The PDK used here is IHP SG13G2 with a modified .lib file: the timing, capacitance and power values were changed, while the .lef, .gds and wire RC files are unchanged. All results below are for the modified .lib, and differ from what the original PDK gives.

## config.mk

```make
export PLATFORM = ihp-sg13g2
export DESIGN_NAME = apb3_initiator_flat
export DESIGN_NICKNAME = d
export VERILOG_FILES = /design/src/rtl/apb3_initiator_pkg.sv /design/src/rtl/apb3_initiator_if.sv /design/src/rtl/apb3_initiator_timeout_ctr.sv /design/src/rtl/apb3_initiator.sv /design/src/flat_wrapper.sv
export SDC_FILE = /design/constraint.sdc
export NUM_CORES = 1
export LEC_CHECK = 0
export BUFFER_PORTS_ARGS = -buffer_cell sg13g2_buf_2
export CORE_MARGIN = 20
export CORE_UTILIZATION = 42
export DETAILED_ROUTE_END_ITERATION = 8
export GPL_ROUTABILITY_DRIVEN = 0
export GPL_TIMING_DRIVEN = 0
export LIB_FILES = /design/modified/sg13g2_stdcell_typ_1p20V_25C.lib
export PLACE_DENSITY = 0.76
export SYNTH_ARGS = -nofsm -noshare
export SYNTH_HDL_FRONTEND = slang
export SYNTH_SLANG_ARGS = --single-unit
```

## constraint.sdc

```tcl
create_clock -name PCLK -period 1.1 [get_ports PCLK]
set_input_delay 0.11 -clock PCLK [delete_from_list [all_inputs] [get_ports PCLK]]
set_output_delay 0.11 -clock PCLK [all_outputs]
set_load 0.05 [all_outputs]
```

## src/rtl/apb3_initiator_pkg.sv

```systemverilog
// apb3_initiator_pkg
// Shared definitions for the APB3 initiator slice.
//   - state_t : transfer sequencer states (IDLE, SETUP, ACCESS)
//   - DEF_*   : default address/data width and ACCESS-phase timeout limit
//   - rsp_t   : registered response record (read data, error, timeout)
//   - make_rsp: builds an rsp_t from its fields
package apb3_initiator_pkg;

    localparam int DEF_ADDR_W         = 5;
    localparam int DEF_DATA_W         = 8;
    localparam int DEF_TIMEOUT_CYCLES = 255;

    typedef enum logic [1:0] {
        IDLE   = 2'd0,
        SETUP  = 2'd1,
        ACCESS = 2'd2
    } state_t;

    typedef struct packed {
        logic [DEF_DATA_W-1:0] rdata;
        logic                  err;
        logic                  timeout;
    } rsp_t;

    function automatic rsp_t make_rsp(input logic [DEF_DATA_W-1:0] rdata,
                                      input logic                  err,
                                      input logic                  timeout);
        rsp_t r;
        r.rdata   = rdata;
        r.err     = err;
        r.timeout = timeout;
        return r;
    endfunction

endpackage

```

## src/rtl/apb3_initiator_if.sv

```systemverilog
// apb3_initiator_if
// Bundles the command port, the response port and the APB3 bus of the
// initiator.
//   master modport : the initiator (drives cmd_ready, rsp_*, PADDR, PSEL,
//                    PENABLE, PWRITE, PWDATA)
//   slave modport  : the surroundings (local controller plus APB peripheral)
// Parameters ADDR_W / DATA_W size PADDR, cmd_addr and the data buses.
interface apb3_initiator_if
    import apb3_initiator_pkg::*;
#(
    parameter int ADDR_W = DEF_ADDR_W,
    parameter int DATA_W = DEF_DATA_W
);

    logic              cmd_valid;
    logic              cmd_ready;
    logic              cmd_write;
    logic [ADDR_W-1:0] cmd_addr;
    logic [DATA_W-1:0] cmd_wdata;

    logic              rsp_valid;
    logic              rsp_ready;
    logic [DATA_W-1:0] rsp_rdata;
    logic              rsp_err;
    logic              rsp_timeout;

    logic [ADDR_W-1:0] PADDR;
    logic              PSEL;
    logic              PENABLE;
    logic              PWRITE;
    logic [DATA_W-1:0] PWDATA;
    logic [DATA_W-1:0] PRDATA;
    logic              PREADY;
    logic              PSLVERR;

    modport master (
        input  cmd_valid, cmd_write, cmd_addr, cmd_wdata,
        output cmd_ready,
        output rsp_valid, rsp_rdata, rsp_err, rsp_timeout,
        input  rsp_ready,
        output PADDR, PSEL, PENABLE, PWRITE, PWDATA,
        input  PRDATA, PREADY, PSLVERR
    );

    modport slave (
        output cmd_valid, cmd_write, cmd_addr, cmd_wdata,
        input  cmd_ready,
        input  rsp_valid, rsp_rdata, rsp_err, rsp_timeout,
        output rsp_ready,
        input  PADDR, PSEL, PENABLE, PWRITE, PWDATA,
        output PRDATA, PREADY, PSLVERR
    );

endinterface

```

## src/rtl/apb3_initiator_timeout_ctr.sv

```systemverilog
// apb_timeout_ctr
// Counts ACCESS-phase wait cycles and flags the cycle on which the limit
// is reached.
//   clk, rst_n : clock, asynchronous active-low reset
//   clear      : restart the count (asserted while in SETUP)
//   inc        : one more wait cycle (ACCESS with PREADY low)
//   expired    : this inc cycle is wait cycle number LIMIT
module apb_timeout_ctr #(
    parameter int LIMIT = 255
) (
    input  logic clk,
    input  logic rst_n,
    input  logic clear,
    input  logic inc,
    output logic expired
);

    localparam int CNT_W = $clog2(LIMIT + 1);

    logic [CNT_W-1:0] count_r;

    // Wait-cycle counter; the sequencer leaves ACCESS on expiry so it never wraps.
    always_ff @(posedge clk or negedge rst_n) begin
        if (!rst_n) begin
            count_r <= {CNT_W{1'b0}};
        end else if (clear) begin
            count_r <= {CNT_W{1'b0}};
        end else if (inc) begin
            count_r <= count_r + CNT_W'(1);
        end else begin
            count_r <= count_r;
        end
    end

    // Count holds the waits already seen, so LIMIT-1 plus this one hits the limit.
    assign expired = inc && (count_r == CNT_W'(LIMIT - 1));

endmodule

```

## src/rtl/apb3_initiator.sv

```systemverilog
// apb3_initiator
// Turns valid/ready commands into single APB3 transfers and returns one
// registered response per command.
//   PCLK    : clock, rising edge
//   PRESETN : asynchronous active-low reset
//   bus     : apb3_initiator_if.master (command, response and APB signals)
// Build option: define APB_TIMEOUT_EN to abort an ACCESS phase after
// TIMEOUT_CYCLES wait cycles (response flagged err + timeout). Without it
// ACCESS waits for PREADY indefinitely and rsp_timeout is always 0.
module apb3_initiator
    import apb3_initiator_pkg::*;
#(
    parameter int ADDR_W         = DEF_ADDR_W,
    parameter int DATA_W         = DEF_DATA_W,
    parameter int TIMEOUT_CYCLES = DEF_TIMEOUT_CYCLES
) (
    input  logic              PCLK,
    input  logic              PRESETN,
    apb3_initiator_if.master  bus
);

    state_t            state_r;
    logic [ADDR_W-1:0] paddr_r;
    logic [DATA_W-1:0] pwdata_r;
    logic              pwrite_r;
    logic              psel_r;
    logic              penable_r;
    logic              cmd_ready_r;
    logic              rsp_valid_r;
    rsp_t              rsp_r;

    logic cmd_fire_s;
    logic rsp_fire_s;
    logic timeout_s;

    assign cmd_fire_s = bus.cmd_valid && cmd_ready_r;
    assign rsp_fire_s = rsp_valid_r && bus.rsp_ready;

`ifdef APB_TIMEOUT_EN
    logic ctr_clear_s;
    logic ctr_inc_s;

    assign ctr_clear_s = (state_r == SETUP);
    assign ctr_inc_s   = (state_r == ACCESS) && !bus.PREADY;

    apb_timeout_ctr #(
        .LIMIT (TIMEOUT_CYCLES)
    ) u_timeout_ctr (
        .clk     (PCLK),
        .rst_n   (PRESETN),
        .clear   (ctr_clear_s),
        .inc     (ctr_inc_s),
        .expired (timeout_s)
    );
`else
    assign timeout_s = 1'b0;
`endif

    // Transfer sequencer: state, APB drive and response registers.
    always_ff @(posedge PCLK or negedge PRESETN) begin
        if (!PRESETN) begin
            state_r     <= IDLE;
            paddr_r     <= {ADDR_W{1'b0}};
            pwdata_r    <= {DATA_W{1'b0}};
            pwrite_r    <= 1'b0;
            psel_r      <= 1'b0;
            penable_r   <= 1'b0;
            cmd_ready_r <= 1'b0;
            rsp_valid_r <= 1'b0;
            rsp_r       <= make_rsp({DEF_DATA_W{1'b0}}, 1'b0, 1'b0);
        end else begin
            case (state_r)
                IDLE: begin
                    // cmd_ready already excludes a pending response, so the
                    // two handshakes never fire together.
                    if (cmd_fire_s) begin
                        state_r     <= SETUP;
                        paddr_r     <= bus.cmd_addr;
                        pwrite_r    <= bus.cmd_write;
                        pwdata_r    <= bus.cmd_wdata;
                        psel_r      <= 1'b1;
                        penable_r   <= 1'b0;
                        cmd_ready_r <= 1'b0;
                    end else if (rsp_fire_s) begin
                        rsp_valid_r <= 1'b0;
                        cmd_ready_r <= 1'b1;
                    end else begin
                        cmd_ready_r <= !rsp_valid_r;
                    end
                end
                SETUP: begin
                    state_r     <= ACCESS;
                    psel_r      <= 1'b1;
                    penable_r   <= 1'b1;
                    cmd_ready_r <= 1'b0;
                end
                ACCESS: begin
                    cmd_ready_r <= 1'b0;
                    // PREADY wins over a timeout landing on the same cycle.
                    if (bus.PREADY) begin
                        state_r     <= IDLE;
                        psel_r      <= 1'b0;
                        penable_r   <= 1'b0;
                        rsp_valid_r <= 1'b1;
                        rsp_r       <= make_rsp(pwrite_r ? {DEF_DATA_W{1'b0}}
                                                         : DEF_DATA_W'(bus.PRDATA),
                                                bus.PSLVERR, 1'b0);
                    end else if (timeout_s) begin
                        state_r     <= IDLE;
                        psel_r      <= 1'b0;
                        penable_r   <= 1'b0;
                        rsp_valid_r <= 1'b1;
                        rsp_r       <= make_rsp({DEF_DATA_W{1'b0}}, 1'b1, 1'b1);
                    end else begin
                        state_r     <= ACCESS;
                        psel_r      <= 1'b1;
                        penable_r   <= 1'b1;
                    end
                end
                default: begin
                    state_r     <= IDLE;
                    psel_r      <= 1'b0;
                    penable_r   <= 1'b0;
                    cmd_ready_r <= 1'b0;
                end
            endcase
        end
    end

    assign bus.cmd_ready   = cmd_ready_r;
    assign bus.rsp_valid   = rsp_valid_r;
    assign bus.rsp_rdata   = DATA_W'(rsp_r.rdata);
    assign bus.rsp_err     = rsp_r.err;
    assign bus.rsp_timeout = rsp_r.timeout;
    assign bus.PADDR       = paddr_r;
    assign bus.PSEL        = psel_r;
    assign bus.PENABLE     = penable_r;
    assign bus.PWRITE      = pwrite_r;
    assign bus.PWDATA      = pwdata_r;

endmodule

```

## src/flat_wrapper.sv

```systemverilog
// flat-port wrapper written by rule: the top's interface ports become plain ports
module apb3_initiator_flat import apb3_initiator_pkg::*;
#(
    parameter int ADDR_W         = DEF_ADDR_W,
    parameter int DATA_W         = DEF_DATA_W,
    parameter int TIMEOUT_CYCLES = DEF_TIMEOUT_CYCLES
)
  (PCLK, PRESETN, bus_cmd_valid, bus_cmd_write, bus_cmd_addr, bus_cmd_wdata, bus_cmd_ready, bus_rsp_valid, bus_rsp_rdata, bus_rsp_err, bus_rsp_timeout, bus_rsp_ready, bus_PADDR, bus_PSEL, bus_PENABLE, bus_PWRITE, bus_PWDATA, bus_PRDATA, bus_PREADY, bus_PSLVERR);
  apb3_initiator_if #(.ADDR_W(ADDR_W), .DATA_W(DATA_W)) bus_i ();
  input  logic PCLK;
  input  logic PRESETN;
  input wire logic [$bits(bus_i.cmd_valid)-1:0] bus_cmd_valid;
  input wire logic [$bits(bus_i.cmd_write)-1:0] bus_cmd_write;
  input wire logic [$bits(bus_i.cmd_addr)-1:0] bus_cmd_addr;
  input wire logic [$bits(bus_i.cmd_wdata)-1:0] bus_cmd_wdata;
  output wire logic [$bits(bus_i.cmd_ready)-1:0] bus_cmd_ready;
  output wire logic [$bits(bus_i.rsp_valid)-1:0] bus_rsp_valid;
  output wire logic [$bits(bus_i.rsp_rdata)-1:0] bus_rsp_rdata;
  output wire logic [$bits(bus_i.rsp_err)-1:0] bus_rsp_err;
  output wire logic [$bits(bus_i.rsp_timeout)-1:0] bus_rsp_timeout;
  input wire logic [$bits(bus_i.rsp_ready)-1:0] bus_rsp_ready;
  output wire logic [$bits(bus_i.PADDR)-1:0] bus_PADDR;
  output wire logic [$bits(bus_i.PSEL)-1:0] bus_PSEL;
  output wire logic [$bits(bus_i.PENABLE)-1:0] bus_PENABLE;
  output wire logic [$bits(bus_i.PWRITE)-1:0] bus_PWRITE;
  output wire logic [$bits(bus_i.PWDATA)-1:0] bus_PWDATA;
  input wire logic [$bits(bus_i.PRDATA)-1:0] bus_PRDATA;
  input wire logic [$bits(bus_i.PREADY)-1:0] bus_PREADY;
  input wire logic [$bits(bus_i.PSLVERR)-1:0] bus_PSLVERR;
  assign bus_i.cmd_valid = bus_cmd_valid;
  assign bus_i.cmd_write = bus_cmd_write;
  assign bus_i.cmd_addr = bus_cmd_addr;
  assign bus_i.cmd_wdata = bus_cmd_wdata;
  assign bus_cmd_ready = bus_i.cmd_ready;
  assign bus_rsp_valid = bus_i.rsp_valid;
  assign bus_rsp_rdata = bus_i.rsp_rdata;
  assign bus_rsp_err = bus_i.rsp_err;
  assign bus_rsp_timeout = bus_i.rsp_timeout;
  assign bus_i.rsp_ready = bus_rsp_ready;
  assign bus_PADDR = bus_i.PADDR;
  assign bus_PSEL = bus_i.PSEL;
  assign bus_PENABLE = bus_i.PENABLE;
  assign bus_PWRITE = bus_i.PWRITE;
  assign bus_PWDATA = bus_i.PWDATA;
  assign bus_i.PRDATA = bus_PRDATA;
  assign bus_i.PREADY = bus_PREADY;
  assign bus_i.PSLVERR = bus_PSLVERR;
  apb3_initiator #(.ADDR_W(ADDR_W), .DATA_W(DATA_W), .TIMEOUT_CYCLES(TIMEOUT_CYCLES)) u_core (.PCLK(PCLK), .PRESETN(PRESETN), .bus(bus_i));
endmodule
```

## ihp-sg13g2_excerpts/config.mk

```make
# Some lines of ihp-sg13g2/config.mk
# The design's config.mk overrides what is set with ?=.
export DONT_USE_CELLS += \
sg13g2_lgcp_1 \
sg13g2_sighold \
sg13g2_slgcp_1 \
sg13g2_dfrbp_2
export IO_PLACER_V ?= Metal2
export IO_PLACER_H ?= Metal3
export CORE_MARGIN ?= 17.5
export PLACE_DENSITY ?= 0.65
export MIN_ROUTING_LAYER    ?= Metal2
export MAX_ROUTING_LAYER    ?= Metal5
```

## ihp-sg13g2_excerpts/tech.lef

```lef
# Some lines of ihp-sg13g2/lef/sg13g2_tech.lef
LAYER Metal1
  TYPE ROUTING ;
  DIRECTION HORIZONTAL ;
  PITCH 0.42 ;
  WIDTH 0.16 ;
END Metal1
LAYER Metal2
  TYPE ROUTING ;
  DIRECTION VERTICAL ;
  PITCH 0.48 ;
  WIDTH 0.20 ;
END Metal2
LAYER Metal3
  TYPE ROUTING ;
  DIRECTION HORIZONTAL ;
  PITCH 0.42 ;
  WIDTH 0.20 ;
END Metal3
LAYER Metal4
  TYPE ROUTING ;
  DIRECTION VERTICAL ;
  PITCH 0.48 ;
  WIDTH 0.20 ;
END Metal4
LAYER Metal5
  TYPE ROUTING ;
  DIRECTION HORIZONTAL ;
  PITCH 0.42 ;
  WIDTH 0.20 ;
END Metal5
# Some lines of ihp-sg13g2/lef/sg13g2_stdcell.lef
SITE CoreSite
  CLASS CORE ;
  SIZE 0.48 BY 3.78 ;
END CoreSite
```

## ihp-sg13g2_excerpts/setRC.tcl

```tcl
# Some lines of ihp-sg13g2/setRC.tcl
# kohm/um and pF/um, for estimates until the routed wires are extracted.
set_layer_rc -layer Metal2 -resistance 2.53519E-03 -capacitance 1.69121E-04
set_layer_rc -layer Metal3 -resistance 1.54329E-03 -capacitance 1.82832E-04
set_layer_rc -layer Metal4 -resistance 6.31424E-04 -capacitance 1.66454E-04
set_layer_rc -layer Metal5 -resistance 6.84051E-04 -capacitance 8.57431E-05
set_wire_rc -signal -resistance 2.07259E-03 -capacitance 1.73072E-04
set_wire_rc -clock -resistance 2.48603E-03 -capacitance 1.44812E-04
```

## ihp-sg13g2_excerpts/modified/cells.lib

```liberty
/* Modified .lib (not the original IHP SG13G2 values) */
/* An excerpt, not the whole library; the values are the modified ones that the flow read. Cells:
   for some kinds of gate, the type with the most instances after synthesis (run 1). Some cells of
   the worst setup path after layout (run 1) are included. Delay tables are given for some arcs of
   that path, cut to the rows and columns near its slews and loads. Where several tables fit an
   arc's edges, the slowest sets its delay; tables that set no delay on this path are left out.
   Further tables are examples, with their first few index points only. Other cells, attributes and
   tables are omitted. */
/* /design/modified/sg13g2_stdcell_typ_1p20V_25C.lib (modified) */
library (sg13g2_stdcell_typ_1p20V_25C) {
  delay_model : table_lookup;
  capacitive_load_unit (1,pf);
  leakage_power_unit : "1pW";
  time_unit : "1ns";
  voltage_unit : "1V";
  input_threshold_pct_fall : 50;
  input_threshold_pct_rise : 50;
  nom_voltage : 1.2;
  output_threshold_pct_fall : 50;
  output_threshold_pct_rise : 50;
  slew_lower_threshold_pct_fall : 20;
  slew_lower_threshold_pct_rise : 20;
  slew_upper_threshold_pct_fall : 80;
  slew_upper_threshold_pct_rise : 80;
  power_lut_template (POWER_7x7ds1) {
    variable_1 : input_transition_time;
    variable_2 : total_output_net_capacitance;
  }
  lu_table_template (TIMING_DELAY_7x7ds1) {
    variable_1 : input_net_transition;
    variable_2 : total_output_net_capacitance;
  }
  power_lut_template (passive_POWER_7x1ds1) {
    variable_1 : input_transition_time;
  }
  cell (sg13g2_a22oi_1) {
    area : 10.8486;
    cell_leakage_power : 133.31;
    pin (Y) {
      direction : "output";
      function : "!((A1*A2)+(B1*B2))";
      max_capacitance : 0.3;
      timing () {
        related_pin : "A1";
        timing_sense : negative_unate;
        timing_type : combinational;
        cell_rise (TIMING_DELAY_7x7ds1) {
          index_1 ("0.0186, 0.0966");
          index_2 ("0.001, 0.0234, 0.039");
          values ( \
            "0.0492085, 0.16885, 0.250924", \
            "0.0746455, 0.199159, 0.281572" \
          );
        }
      }
    }
    pin (A1) {
      direction : "input";
      capacitance : 0.002576;
    }
    pin (A2) {
      direction : "input";
      capacitance : 0.00256942;
    }
    pin (B1) {
      direction : "input";
      capacitance : 0.00252143;
    }
    pin (B2) {
      direction : "input";
      capacitance : 0.00250277;
    }
  }
  cell (sg13g2_and2_2) {
    area : 10.8864;
    cell_leakage_power : 399.608;
    pin (X) {
      direction : "output";
      function : "(A*B)";
      max_capacitance : 0.6;
      timing () {
        related_pin : "A";
        timing_sense : positive_unate;
        timing_type : combinational;
        cell_rise (TIMING_DELAY_7x7ds1) {
          index_1 ("0.0186, 0.0966");
          index_2 ("0.001, 0.0468, 0.078");
          values ( \
            "0.114913, 0.22387, 0.285482", \
            "0.165819, 0.275954, 0.337565" \
          );
        }
      }
    }
    pin (A) {
      direction : "input";
      capacitance : 0.00208168;
    }
    pin (B) {
      direction : "input";
      capacitance : 0.00209364;
    }
  }
  cell (sg13g2_buf_1) {
    area : 7.2576;
    cell_leakage_power : 111.42;
    pin (X) {
      direction : "output";
      function : "A";
      max_capacitance : 0.3;
    }
    pin (A) {
      direction : "input";
      capacitance : 0.00228602;
    }
  }
  cell (sg13g2_buf_16) {
    area : 45.36;
    pin (X) {
      direction : "output";
      function : "A";
      max_capacitance : 4.8;
      timing () {
        related_pin : "A";
        timing_sense : positive_unate;
        timing_type : combinational;
        cell_fall (TIMING_DELAY_7x7ds1) {
          index_1 ("0.0186, 0.0966, 0.174");
          index_2 ("0.001, 0.3744, 0.624");
          values ( \
            "0.0763787, 0.156768, 0.200028", \
            "0.12119, 0.203144, 0.246298", \
            "0.150943, 0.235368, 0.278667" \
          );
        }
      }
    }
    pin (A) {
      direction : "input";
      capacitance : 0.0172204;
    }
  }
  cell (sg13g2_dfrbpq_1) {
    area : 48.9888;
    cell_leakage_power : 510.516;
    pin (Q) {
      direction : "output";
      function : "IQ";
      max_capacitance : 0.3;
    }
    pin (CLK) {
      direction : "input";
      capacitance : 0.00240962;
      internal_power () {
        rise_power (passive_POWER_7x1ds1) {
          index_1 ("0.0186, 0.0966");
          values ( \
            "0.0138085, 0.0133256" \
          );
        }
      }
    }
    pin (D) {
      direction : "input";
      capacitance : 0.00123507;
    }
    pin (RESET_B) {
      direction : "input";
      capacitance : 0.00442539;
    }
    ff (IQ,IQN) {
      clear : "RESET_B'";
      clocked_on : "CLK";
      next_state : "D";
    }
  }
  cell (sg13g2_dfrbpq_2) {
    area : 50.8032;
    pin (Q) {
      direction : "output";
      function : "IQ";
      max_capacitance : 0.6;
      timing () {
        related_pin : "CLK";
        timing_sense : non_unate;
        timing_type : rising_edge;
        cell_rise (TIMING_DELAY_7x7ds1) {
          index_1 ("0.0186, 0.0966, 0.174");
          index_2 ("0.001, 0.0468");
          values ( \
            "0.219397, 0.313411", \
            "0.268587, 0.362588", \
            "0.302237, 0.396217" \
          );
        }
      }
    }
    pin (CLK) {
      direction : "input";
      capacitance : 0.00241778;
    }
    pin (D) {
      direction : "input";
      capacitance : 0.00123825;
    }
    pin (RESET_B) {
      direction : "input";
      capacitance : 0.00446373;
    }
    ff (IQ,IQN) {
      clear : "RESET_B'";
      clocked_on : "CLK";
      next_state : "D";
    }
  }
  cell (sg13g2_inv_1) {
    area : 5.4432;
    cell_leakage_power : 91.9847;
    pin (Y) {
      direction : "output";
      function : "!(A)";
      max_capacitance : 0.3;
      timing () {
        related_pin : "A";
        timing_sense : negative_unate;
        timing_type : combinational;
        cell_rise (TIMING_DELAY_7x7ds1) {
          index_1 ("0.0186, 0.0966, 0.174");
          index_2 ("0.001, 0.0234, 0.039");
          values ( \
            "0.0252946, 0.104423, 0.157609", \
            "0.0489951, 0.156676, 0.211981", \
            "0.0608349, 0.198067, 0.259822" \
          );
        }
      }
    }
    pin (A) {
      direction : "input";
      capacitance : 0.00232263;
    }
  }
  cell (sg13g2_mux2_1) {
    area : 18.144;
    cell_leakage_power : 448.337;
    pin (X) {
      direction : "output";
      function : "(!S*A0)+(S*A1)";
      max_capacitance : 0.3;
      timing () {
        related_pin : "S";
        timing_sense : negative_unate;
        timing_type : combinational;
        when : "(A0 * !A1)";
        cell_rise (TIMING_DELAY_7x7ds1) {
          index_1 ("0.0186, 0.0966, 0.174");
          index_2 ("0.001, 0.0234, 0.039");
          values ( \
            "0.153697, 0.245789, 0.303888", \
            "0.197988, 0.290218, 0.348335", \
            "0.225532, 0.317728, 0.37574" \
          );
        }
      }
      internal_power () {
        related_pin : "S";
        rise_power (POWER_7x7ds1) {
          index_1 ("0.0186, 0.0966");
          index_2 ("0.001, 0.0234");
          values ( \
            "0.00916754, 0.00955194", \
            "0.00907528, 0.0094402" \
          );
        }
      }
    }
    pin (A0) {
      direction : "input";
      capacitance : 0.00225225;
    }
    pin (A1) {
      direction : "input";
      capacitance : 0.00233653;
    }
    pin (S) {
      direction : "input";
      capacitance : 0.00409075;
    }
  }
  cell (sg13g2_nand2b_1) {
    area : 9.072;
    cell_leakage_power : 129.904;
    pin (Y) {
      direction : "output";
      function : "!(!A_N*B)";
      max_capacitance : 0.3;
    }
    pin (A_N) {
      direction : "input";
      capacitance : 0.0017489;
    }
    pin (B) {
      direction : "input";
      capacitance : 0.00235979;
    }
  }
  cell (sg13g2_nand3_1) {
    area : 9.072;
    pin (Y) {
      direction : "output";
      function : "!(A*B*C)";
      max_capacitance : 0.3;
      timing () {
        related_pin : "A";
        timing_sense : negative_unate;
        timing_type : combinational;
        cell_fall (TIMING_DELAY_7x7ds1) {
          index_1 ("0.0186, 0.0966");
          index_2 ("0.001, 0.0234");
          values ( \
            "0.0584264, 0.239723", \
            "0.0923294, 0.288718" \
          );
        }
      }
    }
    pin (A) {
      direction : "input";
      capacitance : 0.00224622;
    }
    pin (B) {
      direction : "input";
      capacitance : 0.0023474;
    }
    pin (C) {
      direction : "input";
      capacitance : 0.00232375;
    }
  }
  cell (sg13g2_nor3_1) {
    area : 9.072;
    cell_leakage_power : 109.347;
    pin (Y) {
      direction : "output";
      function : "!(A+B+C)";
      max_capacitance : 0.3;
      timing () {
        related_pin : "A";
        timing_sense : negative_unate;
        timing_type : combinational;
        cell_rise (TIMING_DELAY_7x7ds1) {
          index_1 ("0.0186, 0.0966");
          index_2 ("0.001, 0.0234, 0.039");
          values ( \
            "0.0637163, 0.22875, 0.342078", \
            "0.0849422, 0.251477, 0.36516" \
          );
        }
      }
    }
    pin (A) {
      direction : "input";
      capacitance : 0.00228834;
    }
    pin (B) {
      direction : "input";
      capacitance : 0.00229692;
    }
    pin (C) {
      direction : "input";
      capacitance : 0.00220306;
    }
  }
  cell (sg13g2_o21ai_1) {
    area : 9.072;
    cell_leakage_power : 173.497;
    pin (Y) {
      direction : "output";
      function : "!((A1+A2)*B1)";
      max_capacitance : 0.3;
      timing () {
        related_pin : "A1";
        timing_sense : negative_unate;
        timing_type : combinational;
        cell_rise (TIMING_DELAY_7x7ds1) {
          index_1 ("0.0186, 0.0966");
          index_2 ("0.001, 0.0234");
          values ( \
            "0.070852, 0.237045", \
            "0.101069, 0.271394" \
          );
        }
      }
      internal_power () {
        related_pin : "B1";
        rise_power (POWER_7x7ds1) {
          index_1 ("0.0186, 0.0966");
          index_2 ("0.001, 0.0234, 0.039");
          values ( \
            "0.00181245, 0.00236207, 0.00235391", \
            "0.00164831, 0.00210947, 0.00215118" \
          );
        }
      }
    }
    pin (A1) {
      direction : "input";
      capacitance : 0.00279839;
    }
    pin (A2) {
      direction : "input";
      capacitance : 0.0027727;
    }
    pin (B1) {
      direction : "input";
      capacitance : 0.00266399;
    }
  }
  cell (sg13g2_tielo) {
    area : 7.2576;
    cell_leakage_power : 115.118;
    pin (L_LO) {
      direction : "output";
      function : "0";
    }
  }
}
```

(results with the modified .lib)
# Word level (Yosys, flattened, before mapping)

Index checks and enable logic that the tools add are counted.

Register bits: 30
Bits in latches: 0
Memory bits (writable): 0
Memory bits (read-only): 0
Input bits: 28
Output and inout port bits: 28
Logic and storage cells: 42
Memories kept: 0

Add/sub/neg operators: 0
Multiply operators: 0
Divide/modulo/power cells: 0
Order comparisons: 0
Equal/unequal tests: 6
Shift-type cells: 0
Multiplexer cells: 17
Bitwise operators: 0
Reduce and logical (&&, ||, !) cells: 8

Operators with widths:

| kind               | number |
|---|---|
| $mux 10            | 1 |
| $mux 1             | 9 |
| $mux 8             | 1 |
| $pmux 1 s3         | 2 |
| $pmux 2 s3         | 1 |
| $mux 2             | 2 |
| $ne 2x1->1 const B | 2 |
| $ne 2x2->1 const B | 2 |
| $reduce_and 2->1   | 2 |
| $reduce_and 4->1   | 1 |
| $eq 2x1->1 const B | 1 |
| $eq 2x2->1 const B | 1 |
| $logic_and 1x1->1  | 2 |
| $logic_not 2->1    | 1 |
| $pmux 1 s2         | 1 |
| $reduce_bool 2->1  | 1 |
| $logic_not 1->1    | 1 |

# Depth between registers and ports, before layout

Gate-level depths: netlist (run 1).

Word-level depth: 4
Gate-level depth with buffers: 5
Gate-level depth less buffers: 3

# Worst setup path after synthesis (run 1)

No wires, ideal clock.

Path kind: register -> register
Start point: register u_core.cmd_ready_r, in the netlist u_core.bus.cmd_ready
End point: register u_core.paddr_r[0], in the netlist u_core.bus.PADDR[0]
Setup time: 0.165 ns
Arrival time: 1.159 ns
Required time: 0.935 ns
Path slack: -0.224 ns
Cell stages (with the launch flop): 6
Buffers on the path: 2
Period minus slack after synthesis: 1.324 ns
Path through: dfrbpq_1 -> and2_2 -> nand3_1 -> buf_4 -> buf_16 -> mux2_1

Word-level cells in the longest chain between the ends: 2

Ends and longest elaborated chain:

| what                              | line                 | text |
|---|---|---|
| start, declared                   | apb3_initiator.sv:28 | `logic cmd_ready_r;` |
| start signal, assigned            | apb3_initiator.sv:88 | `cmd_ready_r <= !rsp_valid_r;` |
| $logic_and 1x1->1                 | apb3_initiator.sv:36 | `assign cmd_fire_s = bus.cmd_valid && cmd_ready_r;` |
| $reduce_and 2->1 (no source line) | --                   |  |
| end signal, assigned              | apb3_initiator.sv:63 | `paddr_r <= {ADDR_W{1'b0}};` |
| end signal, assigned              | apb3_initiator.sv:78 | `paddr_r <= bus.cmd_addr;` |
| end, declared                     | apb3_initiator.sv:23 | `logic [ADDR_W-1:0] paddr_r;` |

Every way passes these cells.
A chain may end at the register's enable or synchronous reset.

# Worst setup path in the final report (run 1)

Start point: register u_core.cmd_ready_r, in the netlist u_core.bus.cmd_ready
End point: register u_core.paddr_r[2], in the netlist u_core.bus.PADDR[2]

The elaborated chain is that of the path after synthesis.

# Cells and area after synthesis (run 1), for the excerpt's cell types

Cells by type:

| cell                         | number | area of all instances (um^2) |
|---|---|---|
| dfrbpq_1                     | 28     | 1371.7 |
| mux2_1                       | 15     | 272.2 |
| o21ai_1                      | 10     | 90.7 |
| nand2b_1                     | 9      | 81.6 |
| inv_1                        | 3      | 16.3 |
| nor3_1                       | 2      | 18.1 |
| buf_1                        | 2      | 14.5 |
| buf_16                       | 1      | 45.4 |
| and2_2                       | 1      | 10.9 |
| a22oi_1                      | 1      | 10.8 |
| nand3_1                      | 1      | 9.1 |
| tielo                        | 1      | 7.3 |
| types not in the excerpt (6) | 14     | 127.0 |
| total                        | 88     | 2075.6 |

# Worst setup path after layout (run 1), arc by arc

Extracted parasitics: loads include the wires, and delays are computed at the effective capacitance, not at the whole load.

Path kind: register -> register
Launch clock arrival: 0.2398 ns

Arcs:

| cell     | pins     | transitions  | wire delay to the input (ns) | input slew (ns) | load (pF) | arc delay (ns) |
|---|---|---|---|---|---|---|
| dfrbpq_2 | CLK -> Q | rise -> rise | 0.0000                       | 0.0546          | 0.0064    | 0.2531 |
| and2_2   | A -> X   | rise -> rise | 0.0000                       | 0.0374          | 0.0085    | 0.1450 |
| nand3_1  | A -> Y   | rise -> fall | 0.0001                       | 0.0503          | 0.0057    | 0.1113 |
| buf_4    | A -> X   | fall -> fall | 0.0001                       | 0.0973          | 0.0210    | 0.1381 |
| buf_16   | A -> X   | fall -> fall | 0.0001                       | 0.0391          | 0.0247    | 0.0932 |
| buf_16   | A -> X   | fall -> fall | 0.0002                       | 0.0257          | 0.0468    | 0.0901 |
| mux2_1   | S -> X   | fall -> rise | 0.0002                       | 0.0296          | 0.0048    | 0.1757 |

Arrival time: 1.2472 ns
Required time: 1.1874 ns
Path slack: -0.0599 ns

(results with the modified .lib)
==> impl_results.md, run 1 <==
- Syn nets: 116
- Initial core utilization: 46.1%
- Mean post-synth cell area: 23.6 um^2
- DR vias: 860
- Syn Inst Count: 88
- Cell with the most instances after synthesis: dfrbpq_1
- Leakage: 205 nW
- Die area: 12200 um^2
- Share of cells above drive strength 1: 44.3%
- Synth area leaders: dfrbpq_1 66%, mux2_1 13%, o21ai_1 4.4%
- Root buffer cell: buf_4
- First drt pass iteration count: 4
- Tap Cells: 0
- Largest net degree at the start of global routing: 9
- DP HPWL: 3540 um
- Sequential share of the synthesized area: 66.1%
- GRT Util Overall: 5.16%
- Fmax: 862 MHz
- # IOs: 56
- Top Metal Used: Metal4
- Multi-input gate area: 590 um^2
- Status: finished with violations
- Min-delay src: bus_rsp_ready
- Max-fanout violation count: 0
- Final Skew: 0.00244 ns
- Fin crit share: 105%
- Layout overhead on the synthesized area: 39.8%
- Core Area: 4500 um^2
- Die Width: 110 um
- FILL cells: 230
- Violated checks: setup timing
- Gr ovfl total: 0
- Critical Path AT: 1.25 ns
- PortBufs: 54
- Critical-path maximum fanout: 8
- Metal3 wire length: 2120 um
- DR iter-0 viols: 37
- # H-tree levels: 2
- Fin. Hold Viols: 0
- Antenna diodes: 0
- Worst Setup End Kind: register
- ANT nets after route: 0
- Crit path launch type: register
- Dpl ws: -0.355 ns
- Top cell type by total area after synthesis: dfrbpq_1
- Clk pin slew, worst setup/hold paths: 0.06 ns
- Setup violators final: 14
- Final Util: 64.4%
- Top cell type's share of synthesized area: 66.1%
- Synth top cells by count: 28 x dfrbpq_1, 15 x mux2_1, 10 x o21ai_1
- Metal4 WL: 115 um
- Worst-Skew Late Latency: 0.24 ns
- RSZ-0062 raised after global routing: true
- Max IR drop VDD: 8400 uV
- Global-route wire length before repair: 6670 um
- CP cell instances: and2_2 > nand3_1 > buf_4 > buf_16 > buf_16 > mux2_1
- Max-slew violation count: 0
- Synth cell types: 18
- Buf+Inv Stages, Crit Path: 3
- Sink count of the clock tree: 28
- DR DRC count: 0
- Final Instance Count excl. Fillers: 167
- Vias per cell: 5.15
- CTS tree: built
- Main synth FF type: dfrbpq_1
- Layout Nets: 194
- Critical path required time: 1.19 ns
- Slew HR: 89.6%
- Period minus WS final: 1.16 ns
- HP Class: in2reg
- Num CTS Buffers: 5
- Most frequent CP cell: buf_16
- FP Rows: 17
- Height of the chip: 110 um
- Max-cap violations: 0
- Drt wl/cell: 27.4 um
- Register area: 1380 um^2
- CP max stage delay: 0.25 ns
- Placed cell count: 150
- Synth Cell Area: 2080 um^2
- Flops & latches, synth: 28
- Crit. Startpoint: u_core.bus.cmd_ready
- Synthesis Warnings: 1
- Vias in the first global route: 954
- Critical Path Slowest Stage Cell: dfrbpq_2
- Final WL: 4580 um
- WL Metal2: 2340 um
- Max clock buf depth: 2
- Power Dens Cells: 1780 nW/um^2
- Worst Max-Slew Pin Slew: 0.262 ns
- Hold Worst Slack: 0.0259 ns
- Setup ws final: -0.0599 ns
- Initial antenna violation count: 0
- CP top delay family: buffers and inverters
- Reg2reg start: u_core.bus.cmd_ready
- CP Class: reg2reg
## flip-flops by register name, summed over array words and instances (netlist names)
name	count
u_core.bus.PWRITE	1
u_core.state_r	2
u_core.bus.rsp_valid	1
u_core.bus.PSEL	1
u_core.bus.rsp_rdata	8
u_core.bus.cmd_ready	1
u_core.bus.rsp_err	1
u_core.bus.PWDATA	8
u_core.bus.PADDR	5
## worst paths after layout
| kind | endpoint | slack [ns] | cells after the start |
|---|---|---|---|
| min in group asynchronous | u_core.state_r[0] | 0.32 | 2 |
| min reg2reg | u_core.bus.rsp_rdata[7] | 0.38 | 2 |
| max reg2reg | u_core.bus.PADDR[2] | -0.06 | 6 |
| max | u_core.bus.PADDR[2] | -0.06 | 6 |
| min | u_core.bus.rsp_valid | 0.03 | 2 |
| max in group asynchronous | u_core.bus.rsp_rdata[7] | 0.39 | 3 |
## routing by layer
metal	global-route usage [%]	vias to the layer above
Metal3	8.41	10
Metal1	-	470
Metal4	0	0
Metal2	12.8	380
Metal5	0	-
## layout make-up
| cell class | instances | share of cell area, % |
|---|---|---|
| clock buffer | 8 | 3.25 |
| tie | 1 | 0.250 |
| buffer | 4 | 3.13 |
| inverter | 4 | 0.938 |
| timing repair buffer | 72 | 24.6 |
| sequential | 28 | 47.5 |
| multi-input combinational | 50 | 20.3 |
## timing repair
| item | CTS | global route |
|---|---|---|
| setup buffers | 5 | 5 |
| hold buffers | 0 | 0 |
| resized for setup | 14 | 2 |
| endpoints found under the setup margin | 18 | 21 |
| pin swaps | 2 | 3 |
## power breakdown
| part | switching, mW | internal [mW] |
|---|---|---|
| clock | 0.197 | 0.186 |
| sequential | 0.163 | 2.60 |
| combinational | 1.23 | 0.781 |
## cell families after synthesis
kind of cell    count (synthesis)  share of synthesized area [%]
compound gates                 11                           4.89
other cells                     1                          0.350
simple gates                   24                           10.2
flops                          28                           66.1
mux                            15                           13.1
buf+inv                         9                           5.33
## per-stage QoR
| step | cell area (um^2) | TNS [ns] | power, mW |
|---|---|---|---|
| detailed placement | 2630 | -4.04 | 4.65 |
| global route | 2900 | -1.49 | 5.36 |
| floorplan | 2080 | -0.757 | 4.08 |
| CTS | 2840 | -0.830 | 5.13 |
| finish | 2900 | -0.543 | 5.16 |
| global placement | 2570 | -0.0274 | 4.57 |
## worst reg2reg max path, delay by kind of cell, from the launching register on
| family | cells | stage delay (ns) |
|---|---|---|
| buffers and inverters | 3 | 0.32 |
| AND/OR/NAND/NOR | 2 | 0.26 |
| flip-flops | 1 | 0.25 |
| multiplexers | 1 | 0.18 |
## layout by cell type, fill, tap and decap left out, types with 2 or more instances in the layout
master     n
buf_2     56
dfrbpq_1  25
buf_1     16
mux2_1    15
o21ai_1   10
nand2b_1   9
buf_4      8
nand2_1    7
inv_1      3
buf_16     3
dfrbpq_2   3
nor3_1     2
nand3b_1   2
(Power assumes the default switching activity.)
==> run 2: changes to the inputs <==
--- a/config.mk
+++ b/config.mk
@@ -7,12 +7,13 @@
 export LEC_CHECK = 0
 export BUFFER_PORTS_ARGS = -buffer_cell sg13g2_buf_2
 export CORE_MARGIN = 20
-export CORE_UTILIZATION = 42
+export CORE_UTILIZATION = 44
+export CTS_BUF_LIST = sg13g2_buf_2
 export DETAILED_ROUTE_END_ITERATION = 8
 export GPL_ROUTABILITY_DRIVEN = 0
 export GPL_TIMING_DRIVEN = 0
 export LIB_FILES = /design/modified/sg13g2_stdcell_typ_1p20V_25C.lib
-export PLACE_DENSITY = 0.76
+export PLACE_DENSITY = 0.79
 export SYNTH_ARGS = -nofsm -noshare
 export SYNTH_HDL_FRONTEND = slang
 export SYNTH_SLANG_ARGS = --single-unit
(results with the modified .lib)
==> run 2 against run 1 <==
Effect of this change: the run still ends with setup timing unresolved; global-route usage grew 0.44 points; clock power shrank 26%; hold slack gained 0.039 ns; critical path type unchanged; setup slack lost 0.012 ns; via count grew 3.3%; sequential share of layout area shrank 0.38 points; combinational power is essentially flat; highest routed layer unchanged; flip-flop and latch count is the same; die area shrank 2.9%; sequential power is essentially flat.
==> impl_results.md, run 2 (same netlist as run 1, synthesis figures left out) <==
- R2R Setup Slk: -0.07 ns (was -0.06 ns)
- Max clock buf depth: 2 (unchanged)
- Final WL: 4670 um (was 4580 um)
- Core Area: 4380 um^2 (was 4500 um^2)
- Power Dens Cells: 1730 nW/um^2 (was 1780 nW/um^2)
- Setup ws final: -0.0724 ns (was -0.0599 ns)
- RSZ-0062 raised after global routing: true (unchanged)
- Status: finished with violations (unchanged)
- Setup violators final: 19 (was 14)
- DR vias: 888 (was 860)
- Critical Path AT: 1.27 ns (was 1.25 ns)
- Period minus WS final: 1.17 ns (was 1.16 ns)
- Max-fanout violation count: 0 (unchanged)
- Num CTS Buffers: 5 (unchanged)
- Tap Cells: 0 (unchanged)
- # IOs: 56 (unchanged)
- FP Rows: 17 (unchanged)
- Sink count of the clock tree: 28 (unchanged)
- Final Skew: 0.00565 ns (was 0.00244 ns)
- Global-route wire length before repair: 6980 um (was 6670 um)
- Fin. Hold Viols: 0 (unchanged)
- Violated checks: setup timing (unchanged)
- Largest net degree at the start of global routing: 9 (unchanged)
- Vias per cell: 5.29 (was 5.15)
- Crit path launch type: register (unchanged)
- DR iter-0 viols: 69 (was 37)
- First drt pass iteration count: 4 (unchanged)
- Drt wl/cell: 27.8 um (was 27.4 um)
- Vias in the first global route: 991 (was 954)
- Final Instance Count excl. Fillers: 168 (was 167)
- Commonest cells after routing, fill and taps aside: 61 x buf_2, 25 x dfrbpq_1, 15 x mux2_1 (was 56 x buf_2, 25 x dfrbpq_1, 16 x buf_1)
- Worst-Skew Late Latency: 0.25 ns (was 0.24 ns)
- Root buffer cell: buf_2 (was buf_4)
- Slew HR: 90.6% (was 89.6%)
- Layout overhead on the synthesized area: 40.9% (was 39.8%)
- Leakage: 191 nW (was 205 nW)
- HP Class: in2reg (unchanged)
- Share of cells above drive strength 1: 44.0% (was 44.3%)
- Fin crit share: 107% (was 105%)
- DP HPWL: 3650 um (was 3540 um)
- Critical-path maximum fanout: 8 (unchanged)
- Commonest non-fill, non-tap cell in the layout: buf_2 (unchanged)
- Final Util: 66.8% (was 64.4%)
- Max IR drop VDD: 11300 uV (was 8400 uV)
- PortBufs: 54 (unchanged)
- Die area: 11800 um^2 (was 12200 um^2)
- CP Class: reg2reg (unchanged)
- Gr ovfl total: 0 (unchanged)
- Worst Setup End Kind: register (unchanged)
- Placed cell count: 151 (was 150)
- # H-tree levels: 2 (unchanged)
- Dpl ws: -0.350 ns (was -0.355 ns)
- Worst Max-Slew Pin Slew: 0.236 ns (was 0.262 ns)
- Max-cap violations: 0 (unchanged)
- Max-slew violation count: 0 (unchanged)
- Die Width: 109 um (was 110 um)
- Layout Nets: 195 (was 194)
- Fmax: 853 MHz (was 862 MHz)
- Antenna diodes: 0 (unchanged)
- ANT nets after route: 0 (unchanged)
- Critical path required time: 1.20 ns (was 1.19 ns)
- Initial core utilization: 47.4% (was 46.1%)
- GRT Util Overall: 5.60% (was 5.16%)
- Clk pin slew, worst setup/hold paths: 0.09 ns (was 0.06 ns)
- Height of the chip: 109 um (was 110 um)
- DR DRC count: 0 (unchanged)
- Initial antenna violation count: 0 (unchanged)
- CTS tree: built (unchanged)
[run 2: cell type report]
| cell class | instances | area (um^2) |
|---|---|---|
| Sequential cell | 28 | 1380 |
| Inverter | 4 | 27.2 |
| Clock buffer | 5 | 45.4 |
| Multi-Input combinational cell | 50 | 590 |
| Timing Repair Buffer | 72 | 740 |
| Fill cell | 209 | 1460 |
| Clock inverter | 3 | 16.3 |
| Buffer | 5 | 122 |
| Tie cell | 1 | 7.26 |
[run 2: worst max-delay path, cell delays in order, from the launching register on]
cell	delay [ns]
dfrbpq_2	0.29
buf_1	0.10
inv_4	0.04
nand3_1	0.11
buf_4	0.13
buf_16	0.09
buf_16	0.09
mux2_1	0.17
[run 2: path summary, 6_finish.rpt]
kind / startpoint / endpoint / cells after the start
max: u_core.state_r[0] / u_core.bus.PWDATA[7] / 7
max in group asynchronous: PRESETN / u_core.bus.PWDATA[7] / 3
min reg2reg: u_core.bus.rsp_rdata[1] / u_core.bus.rsp_rdata[1] / 2
min in group asynchronous: PRESETN / u_core.bus.rsp_rdata[6] / 3
min: bus_PRDATA[1] / u_core.bus.rsp_rdata[1] / 3
max reg2reg: u_core.state_r[0] / u_core.bus.PWDATA[7] / 7
[run 2: metrics by stage]
stage               setup TNS (ns)  hold WS [ns]  cell area, um^2  power [mW]
floorplan                   -0.757         0.199             2080        4.08
global placement           -0.0501         0.281             2570        4.57
detailed placement           -3.83         0.290             2630        4.65
CTS                         -0.573        0.0399             2850        5.03
global route                 -2.25        0.0124             2920        5.28
finish                      -0.766        0.0653             2920        5.07
[run 2: power by group]
| group | internal, mW | switching [mW] |
|---|---|---|
| clock | 0.0929 | 0.192 |
| combinational | 0.807 | 1.23 |
| sequential | 2.58 | 0.161 |
[run 2: per-layer routing]
metal   track usage (%)  wire length [um]
Metal5                0                 0
Metal4            0.563               149
Metal3             8.84              2220
Metal2             13.7              2290
[run 2: repair_timing]
item                                   CTS  global route
setup endpoints to repair               20            23
hold buffers                             1             0
pin swaps                                2            11
endpoints found under the hold margin    1             0
setup buffers                            7             1
gates resized for setup                 14             6
==> run 3: changes to the inputs <==
--- a/config.mk
+++ b/config.mk
@@ -14,6 +14,7 @@
 export GPL_TIMING_DRIVEN = 0
 export LIB_FILES = /design/modified/sg13g2_stdcell_typ_1p20V_25C.lib
 export PLACE_DENSITY = 0.79
+export REMOVE_ABC_BUFFERS = 1
 export SYNTH_ARGS = -nofsm -noshare
 export SYNTH_HDL_FRONTEND = slang
 export SYNTH_SLANG_ARGS = --single-unit
(results with the modified .lib)
==> run 3 against run 2 <==
Effect of this change: first-iteration DRC count decreased by 81%; cell count decreased by 4.8%; clock-buffer cell count unchanged; combinational power decreased by 11%; the flow still finishes with violations (setup timing); sequential share of layout area increased by 4.1 points; routed wire length decreased by 8.7%; non-clock buffer count decreased by 5; maximum frequency increased by 5.7%; sequential power about the same; largest power group unchanged.
==> impl_results.md, run 3 (same netlist as run 1, synthesis figures left out) <==
- # H-tree levels: 2 (unchanged)
- PortBufs: 54 (unchanged)
- Commonest non-fill, non-tap cell in the layout: buf_2 (unchanged)
- Core Area: 4380 um^2 (unchanged)
- CP top delay family: simple AND/OR/NAND/NOR gates (was buffers and inverters)
- Dpl ws: -0.206 ns (was -0.350 ns)
- Max-cap violations: 0 (unchanged)
- Violated checks: setup timing (unchanged)
- Max IR drop VDD: 17000 uV (was 11300 uV)
- Global-route wire length before repair: 6450 um (was 6980 um)
- Clk pin slew, worst setup/hold paths: 0.08 ns (was 0.09 ns)
- Final setup TNS: -0.00942 ns (was -0.766 ns)
- Critical-path maximum fanout: 7 (was 8)
- Final Instance Count excl. Fillers: 160 (was 168)
- DP Area: 2550 um^2 (was 2630 um^2)
- Worst Max-Slew Pin Slew: 0.275 ns (was 0.236 ns)
- R2R depth: 4 (was 7)
- Max-fanout violation count: 0 (unchanged)
- Root buffer cell: buf_2 (unchanged)
- FP Rows: 17 (unchanged)
- Overall power: 4.82 mW (was 5.07 mW)
- Sink count of the clock tree: 28 (unchanged)
- Critical Path Slowest Stage Cell: dfrbpq_1 (was dfrbpq_2)
- Fin. Hold Viols: 0 (unchanged)
- CP Class: reg2reg (unchanged)
- Final WL: 4260 um (was 4670 um)
- Worst Hold End: u_core.bus.rsp_rdata[1] (unchanged)
- Num CTS Buffers: 5 (unchanged)
- Final Util: 61.4% (was 66.8%)
- R2r endpoint: u_core.bus.PADDR[0] (was u_core.bus.PWDATA[7])
- Status: finished with violations (unchanged)
- Fmax: 901 MHz (was 853 MHz)
- Die area: 11800 um^2 (unchanged)
- Power Dens Cells: 1790 nW/um^2 (was 1730 nW/um^2)
- Max-slew violation count: 0 (unchanged)
- Slew HR: 89.0% (was 90.6%)
- Tap Cells: 0 (unchanged)
- Worst-Skew Late Latency: 0.25 ns (about the same)
- Critical path required time: 1.20 ns (about the same)
- Antenna diodes: 0 (unchanged)
- CP max stage delay: 0.26 ns (was 0.29 ns)
- Drt wl/cell: 26.6 um (was 27.8 um)
- Initial core utilization: 47.4% (unchanged)
- Hold Worst Slack: 0.0664 ns (was 0.0653 ns)
- Worst Setup End Kind: register (unchanged)
- Largest net degree at the start of global routing: 9 (unchanged)
- HP Class: in2reg (unchanged)
- Height of the chip: 109 um (unchanged)
- # IOs: 56 (unchanged)
- DR iter-0 viols: 13 (was 69)
- Min-delay src: bus_PRDATA[1] (unchanged)
- Fin area: 2690 um^2 (was 2920 um^2)
- Layout Nets: 190 (was 195)
- Setup ws final: -0.00942 ns (was -0.0724 ns)
- Setup violators final: 1 (was 19)
- Commonest cells after routing, fill and taps aside: 61 x buf_2, 26 x dfrbpq_1, 15 x mux2_1 (was 61 x buf_2, 25 x dfrbpq_1, 15 x mux2_1)
- Max clock buf depth: 2 (unchanged)
- GRT Util Overall: 5.12% (was 5.60%)
- Gr ovfl total: 0 (unchanged)
- CP cell instances: and2_2 > nand3_1 > buf_4 > mux2_1 (was buf_1 > inv_4 > nand3_1 > buf_4 > buf_16 > buf_16 > mux2_1)
- DR vias: 854 (was 888)
- RSZ-0062 raised after global routing: true (unchanged)
- ANT nets after route: 0 (unchanged)
- Layout overhead on the synthesized area: 29.5% (was 40.9%)
- Critical Path AT: 1.21 ns (was 1.27 ns)
- Initial antenna violation count: 0 (unchanged)
- Buf+Inv Stages, Crit Path: 1 (was 5)
- Crit path launch type: register (unchanged)
- Leakage: 215 nW (was 191 nW)
- Hold path depth: 3 (unchanged)
- Placed cell count: 147 (was 151)
- First drt pass iteration count: 4 (unchanged)
- Vias in the first global route: 942 (was 991)
- Share of cells above drive strength 1: 41.9% (was 44.0%)
- Fin crit share: 101% (was 107%)
- R2R Setup Slk: -0.009 ns (was -0.07 ns)
- Vias per cell: 5.34 (was 5.29)
- CTS tree: built (unchanged)
- Final Skew: 0.00378 ns (was 0.00565 ns)
- Reg2reg start: u_core.bus.cmd_ready (was u_core.state_r[0])
- Period minus WS final: 1.11 ns (was 1.17 ns)
- DR DRC count: 0 (unchanged)
- DP HPWL: 3500 um (was 3650 um)
- Die Width: 109 um (unchanged)
[run 3: cell types whose count changed in the layout (fill, tap and decap cells not counted)]
cell,delta
buf_16,-4
buf_4,+1
buf_8,-2
dfrbpq_1,+1
dfrbpq_2,-1
inv_1,-3
nand2_1,+1
nand2_2,-1
[run 3: routing by layer]
layer / vias to the layer above / routed length [um] / track usage (%)
Metal5: - / 0 / 0
Metal4: 0 / 6 / 0
Metal3: 2 / 2080 / 8.78
Metal2: 393 / 2170 / 12.1
Metal1: 459 / - / -
[run 3: repair_timing]
| item | 4_1_cts | 5_1_grt |
|---|---|---|
| hold buffers | 0 | 1 |
| gates resized for setup | 4 | 4 |
| hold endpoints to repair | 0 | 1 |
| setup endpoints to repair | 23 | 19 |
| setup buffers | 2 | 5 |
| pin swaps | 3 | 2 |
[run 3: tightest hold or removal path, stage by stage]
cell      delay, ns
buf_2          0.07
nand2b_1       0.05
o21ai_1        0.06
[run 3: worst max path at each step]
stage,from,to,slack [ns],cells after the start
2_1_floorplan,u_core.bus.cmd_ready,u_core.bus.PWRITE,-0.59,3
6_report,u_core.bus.cmd_ready,u_core.bus.PADDR[0],-0.009,4
3_3_place_gp,u_core.bus.cmd_ready,u_core.bus.PADDR[4],-0.54,3
3_5_place_dp,u_core.state_r[1],u_core.bus.rsp_rdata[7],-0.21,5
5_1_grt,u_core.bus.cmd_ready,u_core.bus.PADDR[0],-0.1,4
4_1_cts,u_core.bus.cmd_ready,u_core.bus.PADDR[0],-0.05,4
[run 3: area by class of cell]
cell class / count / area (um^2)
Timing Repair Buffer: 72 / 648
Fill cell: 218 / 1690
Multi-Input combinational cell: 50 / 586
Tie cell: 1 / 7.26
Inverter: 4 / 27.2
Sequential cell: 28 / 1380
Clock buffer: 5 / 45.4
[run 3: report_power, final]
part | total (mW) | internal [mW] | switching, mW
clock | 0.256 | 0.0851 | 0.171
sequential | 2.75 | 2.59 | 0.161
combinational | 1.81 | 0.636 | 1.18
